**src/rtl/dcache_pkg.sv**
```systemverilog
// Shared types and lane helpers for the set-associative data cache.
// The DATA_ADDR_MODE_* encodings are the core's existing load/store size codes.
`ifndef DATA_ADDR_MODE_W
`define DATA_ADDR_MODE_B  3'b000
`define DATA_ADDR_MODE_H  3'b001
`define DATA_ADDR_MODE_W  3'b010
`define DATA_ADDR_MODE_BU 3'b100
`define DATA_ADDR_MODE_HU 3'b101
`endif

package dcache_pkg;

    localparam logic [2:0] MODE_B  = `DATA_ADDR_MODE_B;
    localparam logic [2:0] MODE_H  = `DATA_ADDR_MODE_H;
    localparam logic [2:0] MODE_W  = `DATA_ADDR_MODE_W;
    localparam logic [2:0] MODE_BU = `DATA_ADDR_MODE_BU;
    localparam logic [2:0] MODE_HU = `DATA_ADDR_MODE_HU;

    typedef enum logic [1:0] {
        StIdle,
        StMissReq,
        StMissWait,
        StWrReq
    } dcache_state_e;

    // Tag is held zero-extended to 32 bits so the struct is parameter-free.
    typedef struct packed {
        logic        valid;
        logic [31:0] tag;
        logic [31:0] data;
    } dcache_line_t;

    function automatic logic [3:0] byte_en(input logic [2:0] mode, input logic [1:0] off);
        case (mode)
            MODE_H, MODE_HU: byte_en = off[1] ? 4'b1100 : 4'b0011;
            MODE_B, MODE_BU: byte_en = 4'b0001 << off;
            default:         byte_en = 4'b1111;
        endcase
    endfunction

    function automatic logic [31:0] store_lane(input logic [2:0] mode, input logic [1:0] off,
                                               input logic [31:0] wdata);
        case (mode)
            MODE_H, MODE_HU: store_lane = off[1] ? {wdata[15:0], 16'h0} : {16'h0, wdata[15:0]};
            MODE_B, MODE_BU: store_lane = {24'h0, wdata[7:0]} << {off, 3'b000};
            default:         store_lane = wdata;
        endcase
    endfunction

    function automatic logic [31:0] load_ext(input logic [2:0] mode, input logic [1:0] off,
                                             input logic [31:0] word);
        logic [31:0] b_sh;
        logic [31:0] h_sh;
        b_sh = word >> {off, 3'b000};
        h_sh = word >> {off[1], 4'b0000};
        case (mode)
            MODE_B:  load_ext = {{24{b_sh[7]}}, b_sh[7:0]};
            MODE_BU: load_ext = {24'h0, b_sh[7:0]};
            MODE_H:  load_ext = {{16{h_sh[15]}}, h_sh[15:0]};
            MODE_HU: load_ext = {16'h0, h_sh[15:0]};
            default: load_ext = word;
        endcase
    endfunction

endpackage

```
**src/rtl/dcache_lru.sv**
```systemverilog
// True-LRU age array: per-set ages, victim selection and touch update.
// Ages in a set always form a permutation of 0..NUM_WAYS-1.
module dcache_lru #(
    parameter int unsigned NUM_SETS = 4,
    parameter int unsigned NUM_WAYS = 2
) (
    input  logic                        clk,
    input  logic                        rst_n,
    input  logic [$clog2(NUM_SETS)-1:0] victim_set,
    input  logic [NUM_WAYS-1:0]         way_valid,
    output logic [$clog2(NUM_WAYS)-1:0] victim,
    input  logic                        touch,
    input  logic [$clog2(NUM_SETS)-1:0] touch_set,
    input  logic [$clog2(NUM_WAYS)-1:0] touch_way
);

    localparam int unsigned WAY_W = $clog2(NUM_WAYS);

    logic [WAY_W-1:0] ages_q [NUM_SETS][NUM_WAYS];
    logic [WAY_W-1:0] max_age;
    logic [WAY_W-1:0] old_age;
    logic             found;

    // Lowest-index invalid way wins; otherwise the oldest way.
    always_comb begin
        victim  = '0;
        found   = 1'b0;
        max_age = ages_q[victim_set][0];
        for (int w = 0; w < NUM_WAYS; w++) begin
            if (!way_valid[w] && !found) begin
                victim = WAY_W'(w);
                found  = 1'b1;
            end
        end
        if (!found) begin
            for (int w = 1; w < NUM_WAYS; w++) begin
                if (ages_q[victim_set][w] > max_age) begin
                    max_age = ages_q[victim_set][w];
                    victim  = WAY_W'(w);
                end
            end
        end
    end

    assign old_age = ages_q[touch_set][touch_way];

    always_ff @(posedge clk or negedge rst_n) begin
        if (!rst_n) begin
            for (int s = 0; s < NUM_SETS; s++) begin
                for (int w = 0; w < NUM_WAYS; w++) begin
                    ages_q[s][w] <= WAY_W'(w);
                end
            end
        end else if (touch) begin
            for (int w = 0; w < NUM_WAYS; w++) begin
                if (WAY_W'(w) == touch_way) begin
                    ages_q[touch_set][w] <= '0;
                end else if (ages_q[touch_set][w] < old_age) begin
                    ages_q[touch_set][w] <= ages_q[touch_set][w] + 1'b1;
                end
            end
        end
    end

endmodule

```
**src/rtl/nway_dcache.sv**
```systemverilog
// N-way set-associative, write-through, no-write-allocate data cache with
// valid/ready refill channel and saturating hit/miss counters.
module nway_dcache
    import dcache_pkg::*;
#(
    parameter int unsigned ADDR_WIDTH = 32,
    parameter int unsigned DATA_WIDTH = 32,
    parameter int unsigned NUM_SETS   = 4,
    parameter int unsigned NUM_WAYS   = 2
) (
    input  logic                  clk,
    input  logic                  rst_n,
    input  logic                  req_valid,
    output logic                  req_ready,
    input  logic                  req_we,
    input  logic [2:0]            req_mode,
    input  logic [ADDR_WIDTH-1:0] req_addr,
    input  logic [DATA_WIDTH-1:0] req_wdata,
    output logic                  rsp_valid,
    output logic [DATA_WIDTH-1:0] rsp_rdata,
    output logic                  mem_req_valid,
    input  logic                  mem_req_ready,
    output logic                  mem_req_we,
    output logic [ADDR_WIDTH-1:0] mem_req_addr,
    output logic [DATA_WIDTH-1:0] mem_req_wdata,
    output logic [3:0]            mem_req_be,
    input  logic                  mem_rsp_valid,
    input  logic [DATA_WIDTH-1:0] mem_rsp_rdata,
    output logic [31:0]           total_accesses,
    output logic [31:0]           total_hits,
    output logic [31:0]           total_misses
);

    localparam int unsigned SET_W = $clog2(NUM_SETS);
    localparam int unsigned WAY_W = $clog2(NUM_WAYS);
    localparam int unsigned TAG_W = ADDR_WIDTH - 2 - SET_W;

    dcache_state_e         state_q, state_d;
    dcache_line_t          lines_q [NUM_SETS][NUM_WAYS];
    logic [ADDR_WIDTH-1:0] addr_q;
    logic [2:0]            mode_q;
    logic [31:0]           wdata_q;
    logic [3:0]            be_q;
    logic                  rsp_valid_d;
    logic [31:0]           rsp_rdata_d;

    logic [SET_W-1:0]      req_set, set_q;
    logic [TAG_W-1:0]      req_tag;
    logic [3:0]            req_be;
    logic [31:0]           req_lane;
    logic                  accept, hit, load_hit, store_hit, fill;
    logic [WAY_W-1:0]      hit_way, victim;
    logic [NUM_WAYS-1:0]   way_valid;

    assign req_set  = req_addr[2 +: SET_W];
    assign req_tag  = req_addr[ADDR_WIDTH-1 -: TAG_W];
    assign set_q    = addr_q[2 +: SET_W];
    assign req_be   = byte_en(req_mode, req_addr[1:0]);
    assign req_lane = store_lane(req_mode, req_addr[1:0], req_wdata);

    assign accept    = req_valid && (state_q == StIdle);
    assign load_hit  = accept && !req_we && hit;
    assign store_hit = accept && req_we && hit;
    assign fill      = (state_q == StMissWait) && mem_rsp_valid;

    always_comb begin
        hit     = 1'b0;
        hit_way = '0;
        for (int w = 0; w < NUM_WAYS; w++) begin
            if (lines_q[req_set][w].valid && lines_q[req_set][w].tag == 32'(req_tag)) begin
                hit     = 1'b1;
                hit_way = WAY_W'(w);
            end
        end
    end

    always_comb begin
        for (int w = 0; w < NUM_WAYS; w++) begin
            way_valid[w] = lines_q[set_q][w].valid;
        end
    end

    dcache_lru #(
        .NUM_SETS (NUM_SETS),
        .NUM_WAYS (NUM_WAYS)
    ) u_lru (
        .clk        (clk),
        .rst_n      (rst_n),
        .victim_set (set_q),
        .way_valid  (way_valid),
        .victim     (victim),
        .touch      (load_hit || store_hit || fill),
        .touch_set  (fill ? set_q : req_set),
        .touch_way  (fill ? victim : hit_way)
    );

    always_ff @(posedge clk or negedge rst_n) begin
        if (!rst_n) begin
            state_q <= StIdle;
        end else begin
            state_q <= state_d;
        end
    end

    always_comb begin
        state_d = state_q;
        unique case (state_q)
            StIdle: begin
                if (req_valid) begin
                    if (req_we)    state_d = StWrReq;
                    else if (!hit) state_d = StMissReq;
                end
            end
            StMissReq:  if (mem_req_ready) state_d = StMissWait;
            StMissWait: if (mem_rsp_valid) state_d = StIdle;
            StWrReq:    if (mem_req_ready) state_d = StIdle;
            default:    state_d = StIdle;
        endcase
    end

    always_comb begin
        req_ready     = (state_q == StIdle);
        mem_req_valid = 1'b0;
        mem_req_we    = 1'b0;
        mem_req_addr  = '0;
        mem_req_wdata = '0;
        mem_req_be    = '0;
        unique case (state_q)
            StMissReq: begin
                mem_req_valid = 1'b1;
                mem_req_addr  = {addr_q[ADDR_WIDTH-1:2], 2'b00};
                mem_req_be    = 4'b1111;
            end
            StWrReq: begin
                mem_req_valid = 1'b1;
                mem_req_we    = 1'b1;
                mem_req_addr  = {addr_q[ADDR_WIDTH-1:2], 2'b00};
                mem_req_wdata = wdata_q;
                mem_req_be    = be_q;
            end
            default: ;
        endcase
    end

    always_comb begin
        rsp_valid_d = 1'b0;
        rsp_rdata_d = rsp_rdata;
        if (load_hit) begin
            rsp_valid_d = 1'b1;
            rsp_rdata_d = load_ext(req_mode, req_addr[1:0], lines_q[req_set][hit_way].data);
        end else if (fill) begin
            rsp_valid_d = 1'b1;
            rsp_rdata_d = load_ext(mode_q, addr_q[1:0], mem_rsp_rdata);
        end else if ((state_q == StWrReq) && mem_req_ready) begin
            rsp_valid_d = 1'b1;
            rsp_rdata_d = '0;
        end
    end

    always_ff @(posedge clk or negedge rst_n) begin
        if (!rst_n) begin
            addr_q    <= '0;
            mode_q    <= '0;
            wdata_q   <= '0;
            be_q      <= '0;
            rsp_valid <= 1'b0;
            rsp_rdata <= '0;
        end else begin
            if (accept) begin
                addr_q  <= req_addr;
                mode_q  <= req_mode;
                wdata_q <= req_lane;
                be_q    <= req_be;
            end
            rsp_valid <= rsp_valid_d;
            rsp_rdata <= rsp_rdata_d;
        end
    end

    // Store hits merge their bytes at acceptance; fills replace the whole victim line.
    always_ff @(posedge clk or negedge rst_n) begin
        if (!rst_n) begin
            for (int s = 0; s < NUM_SETS; s++) begin
                for (int w = 0; w < NUM_WAYS; w++) begin
                    lines_q[s][w] <= '0;
                end
            end
        end else if (fill) begin
            lines_q[set_q][victim] <= '{valid: 1'b1,
                                        tag:   32'(addr_q[ADDR_WIDTH-1 -: TAG_W]),
                                        data:  mem_rsp_rdata};
        end else if (store_hit) begin
            for (int b = 0; b < 4; b++) begin
                if (req_be[b]) lines_q[req_set][hit_way].data[8*b +: 8] <= req_lane[8*b +: 8];
            end
        end
    end

    always_ff @(posedge clk or negedge rst_n) begin
        if (!rst_n) begin
            total_accesses <= '0;
            total_hits     <= '0;
            total_misses   <= '0;
        end else if (accept) begin
            if (total_accesses != '1) total_accesses <= total_accesses + 1'b1;
            if (hit) begin
                if (total_hits != '1) total_hits <= total_hits + 1'b1;
            end else begin
                if (total_misses != '1) total_misses <= total_misses + 1'b1;
            end
        end
    end

endmodule
```
**config.mk**
```make
export PLATFORM = ihp-sg13g2
export DESIGN_NAME = nway_dcache
export DESIGN_NICKNAME = d
export VERILOG_FILES = /design/src/rtl/dcache_pkg.sv /design/src/rtl/dcache_lru.sv /design/src/rtl/nway_dcache.sv
export SDC_FILE = /design/constraint.sdc
export NUM_CORES = 2
export LEC_CHECK = 0
export BUFFER_PORTS_ARGS = -buffer_cell sg13g2_buf_2
export CORE_UTILIZATION = 40
export DETAILED_ROUTE_END_ITERATION = 8
export SYNTH_ARGS = -nofsm -noshare
export SYNTH_HDL_FRONTEND = slang
export SYNTH_SLANG_ARGS = --single-unit
```
**constraint.sdc**
```tcl
create_clock -name clk -period 2.95 [get_ports clk]
set_input_delay 0 -clock clk [delete_from_list [all_inputs] [get_ports clk]]
set_output_delay 0 -clock clk [all_outputs]
set_load 0.05 [all_outputs]
```
==> results_dict.tcl <==
set metrics [dict create \
    cts_buffer_depth 3 \
    slowest_stage "and4_1" \
    synth_cells 3520 \
    yosysSeqAreaShare_pct 49.7 \
    crit_path_max_fanout 8 \
    drt_iter0_markers 2182 \
    vias 29400 \
    dr.pass1.iters 5 \
    fin_crit_ps 2630 \
    synth_ff_type "dfrbpq_1" \
    die_y_um 450 \
    cts_root_buf "buf_16" \
    track_usage_pct 10.8 \
    start_util_pct 40.3 \
    grt_max_degree 17 \
    layout-drive-gt1-share_pct 12.8 \
    tightest_slew_ps 500 \
    p_leak_nw 6320 \
    reg2reg_from "lines_q[39]$_DFFE_PN0P_" \
    crit_chain "mux4_1, xnor2_1, nand2_1, a221oi_1, and4_1, and4_1, o21ai_1, or3_1, buf_1, a221oi_1, buf_2, mux2_1" \
    crit_required_ps 3190 \
    end_kind "register" \
    utilization_pct 46.0 \
    maxClockFrequency_ghz 0.380 \
    hold_path_class "in2reg" \
    antenna_found_initial 0 \
    place_inst 3928 \
    syn_area_per_cell_um2 19.5 \
    taps 0 \
    violations "fanout limit" \
    ys_warn_count 1 \
    die-area_um2 202000 \
    min-delay-start "mem_rsp_rdata[9]" \
    fin_worst_skew_ps 16.9 \
    drv_fanout 1 \
    route.detailed.drc 0 \
    path_clk_slew_ps 30 \
    viasPerCell 7.11 \
    core-area_um2 171000 \
    ant_nets 0 \
    tns_ps 0 \
    worstPathArrival_ps 2870 \
    ys_types 37 \
    finalCritPeriodShare_pct 89.2 \
    area_growth_syn_to_layout_pct 14.1 \
    grt_pass1_wl_mm 248 \
    port_buffers 302 \
    setup_viol 0 \
    finalHoldViolations 0 \
    status "complete, but fails checks" \
    crit_type "reg2reg" \
    nFillCells 9562 \
    dpl.hpwl_mm 132 \
    finalPower_mw 32.4 \
    maxCapViolations 0 \
    relSlewSlack_pct 80.0 \
    htreeDepth 4 \
    synth-seq-cells 698 \
    cts_resized 0 \
    syn_area_um2 68800 \
    final_max_slew_viol_count 0 \
    startpoint "lines_q[39]$_DFFE_PN0P_" \
    rows 109 \
    die-width_um 450 \
    wirelength_mm 172 \
    final_cell_count_no_fill 4134 \
    ir_worst_vdd_mv 10.4 \
    powerDensity_nw_per_um2 413 \
    num_antenna_cells 0 \
    start_kind "register" \
    cts_num_sinks 698 \
    gp_congestion 0.531 \
    final_net_count 4232 \
    crit_path_max_incr_delay_ps 280 \
    rsz0062_at_grt "false" \
    clock_latency_ps 360 \
    cts_tree "built" \
    numCtsBuffers 105 \
    ios 305 \
    grt.overflow.total 0 \
    wl_per_cell_um 41.7 \
    grt_pass1_vias 29900 \
]
[metal layers]
metal   wire [um]  track usage (%)
Metal3      80500             18.1
Metal4       9270            0.681
Metal2      82400             24.8
Metal5        296                0
[path summary, 6_finish.rpt]
check / endpoint / slack, ps / cells past startpoint
setup / recovery: lines_q[147]$_DFFE_PN0P_ / 320 / 12
min in group asynchronous: total_accesses[25]$_DFFE_PN0P_ / 110 / 2
hold / removal: rsp_rdata[9]$_DFFE_PN0P_ / 80 / 5
max in group asynchronous: rsp_rdata[18]$_DFFE_PN0P_ / 1910 / 6
hold reg to reg: wdata_q[19]$_DFFE_PN0P_ / 280 / 2
setup reg to reg: lines_q[147]$_DFFE_PN0P_ / 320 / 12
[critical path: cells and delay by family (launching register included)]
kind            cells  cell delay [ps]
buf+inv             2              440
flops               1              180
simple gates        4              830
compound gates      3              450
xor+xnor            1              190
mux                 2              410
[synthesized netlist by cell type (15+ instances only)]
master	count	share of area [%]
xor2_1	29	0.61
nand2b_1	48	0.63
buf_2	73	0.96
nand4_1	35	0.55
dfrbpq_1	698	50
o21ai_1	342	4.5
a21o_1	30	0.55
nor3_1	24	0.32
a21oi_1	81	1.1
mux4_1	108	6.0
buf_4	22	0.46
a221oi_1	37	0.78
nand3_1	96	1.3
buf_1	300	3.2
and3_1	15	0.28
and2_1	100	1.3
nand2_1	452	4.8
mux2_1	593	16
nor2_1	45	0.47
a22oi_1	89	1.4
buf_8	19	0.65
or2_1	30	0.40
inv_1	64	0.51
xnor2_1	104	2.2
nor2b_1	33	0.44
and4_1	16	0.34
[area by class of cell]
class,instances,area (um2),share of cell area (%)
Sequential cell,698,34200,43.6
Inverter,64,348,0.444
Tie cell,2,14.5,0.0185
Clock buffer,114,5170,6.59
Multi-Input combinational cell,2336,30300,38.6
Timing Repair Buffer,920,8470,10.8
[cell families after synthesis]
kind of cell	Yosys count	synth area share [%]
DFF	698	49.7
xor gates and xnor gates	133	2.81
buffers and inverters	485	6.21
muxes	701	21.6
other	1	0.0106
AOI/OAI and AO/OA	580	8.34
and+or+nand+nor	922	11.3
[cell usage in the layout, fill, tap and decap left out, types with 64 or more instances in the layout]
| cell type | n |
|---|---|
| dfrbpq_1 | 698 |
| mux2_1 | 593 |
| nand2_1 | 452 |
| buf_1 | 421 |
| buf_2 | 386 |
| o21ai_1 | 342 |
| buf_16 | 114 |
| mux4_1 | 108 |
| xnor2_1 | 104 |
| and2_1 | 100 |
| nand3_1 | 96 |
| dlygate4sd3_1 | 92 |
| a22oi_1 | 89 |
| a21oi_1 | 81 |
| inv_1 | 64 |
[stage by stage]
step | setup slack, ps | area [um2] | hold WS, ps
after CTS | 347 | 78500 | 1.45
after detailed placement | 34.5 | 71800 | 236
after global placement | 36.6 | 71800 | 228
final | 317 | 78500 | 77.9
after global routing | 166 | 78500 | 16.5
after floorplan | 819 | 68800 | 97.0
[state kept, by name, indices dropped and copies added (netlist names)]
register / cells
rsp_valid: 1
total_hits: 32
addr_q: 32
total_misses: 32
be_q: 4
total_accesses: 32
mode_q: 3
wdata_q: 32
u_lru.ages_q: 8
rsp_rdata: 32
state_q: 2
lines_q: 488
[power by group]
group	total (mW)	switching, mW	internal [mW]
clock network	8.54	2.93	5.60
logic	6.87	3.90	2.97
registers	17.0	0.982	16.1
[timing repair]
| action | in CTS | in global routing |
|---|---|---|
| setup buffers | 0 | 0 |
| hold endpoints to repair | 93 | 0 |
| hold buffers | 92 | 0 |
Power figures use the tool's default switching activity.
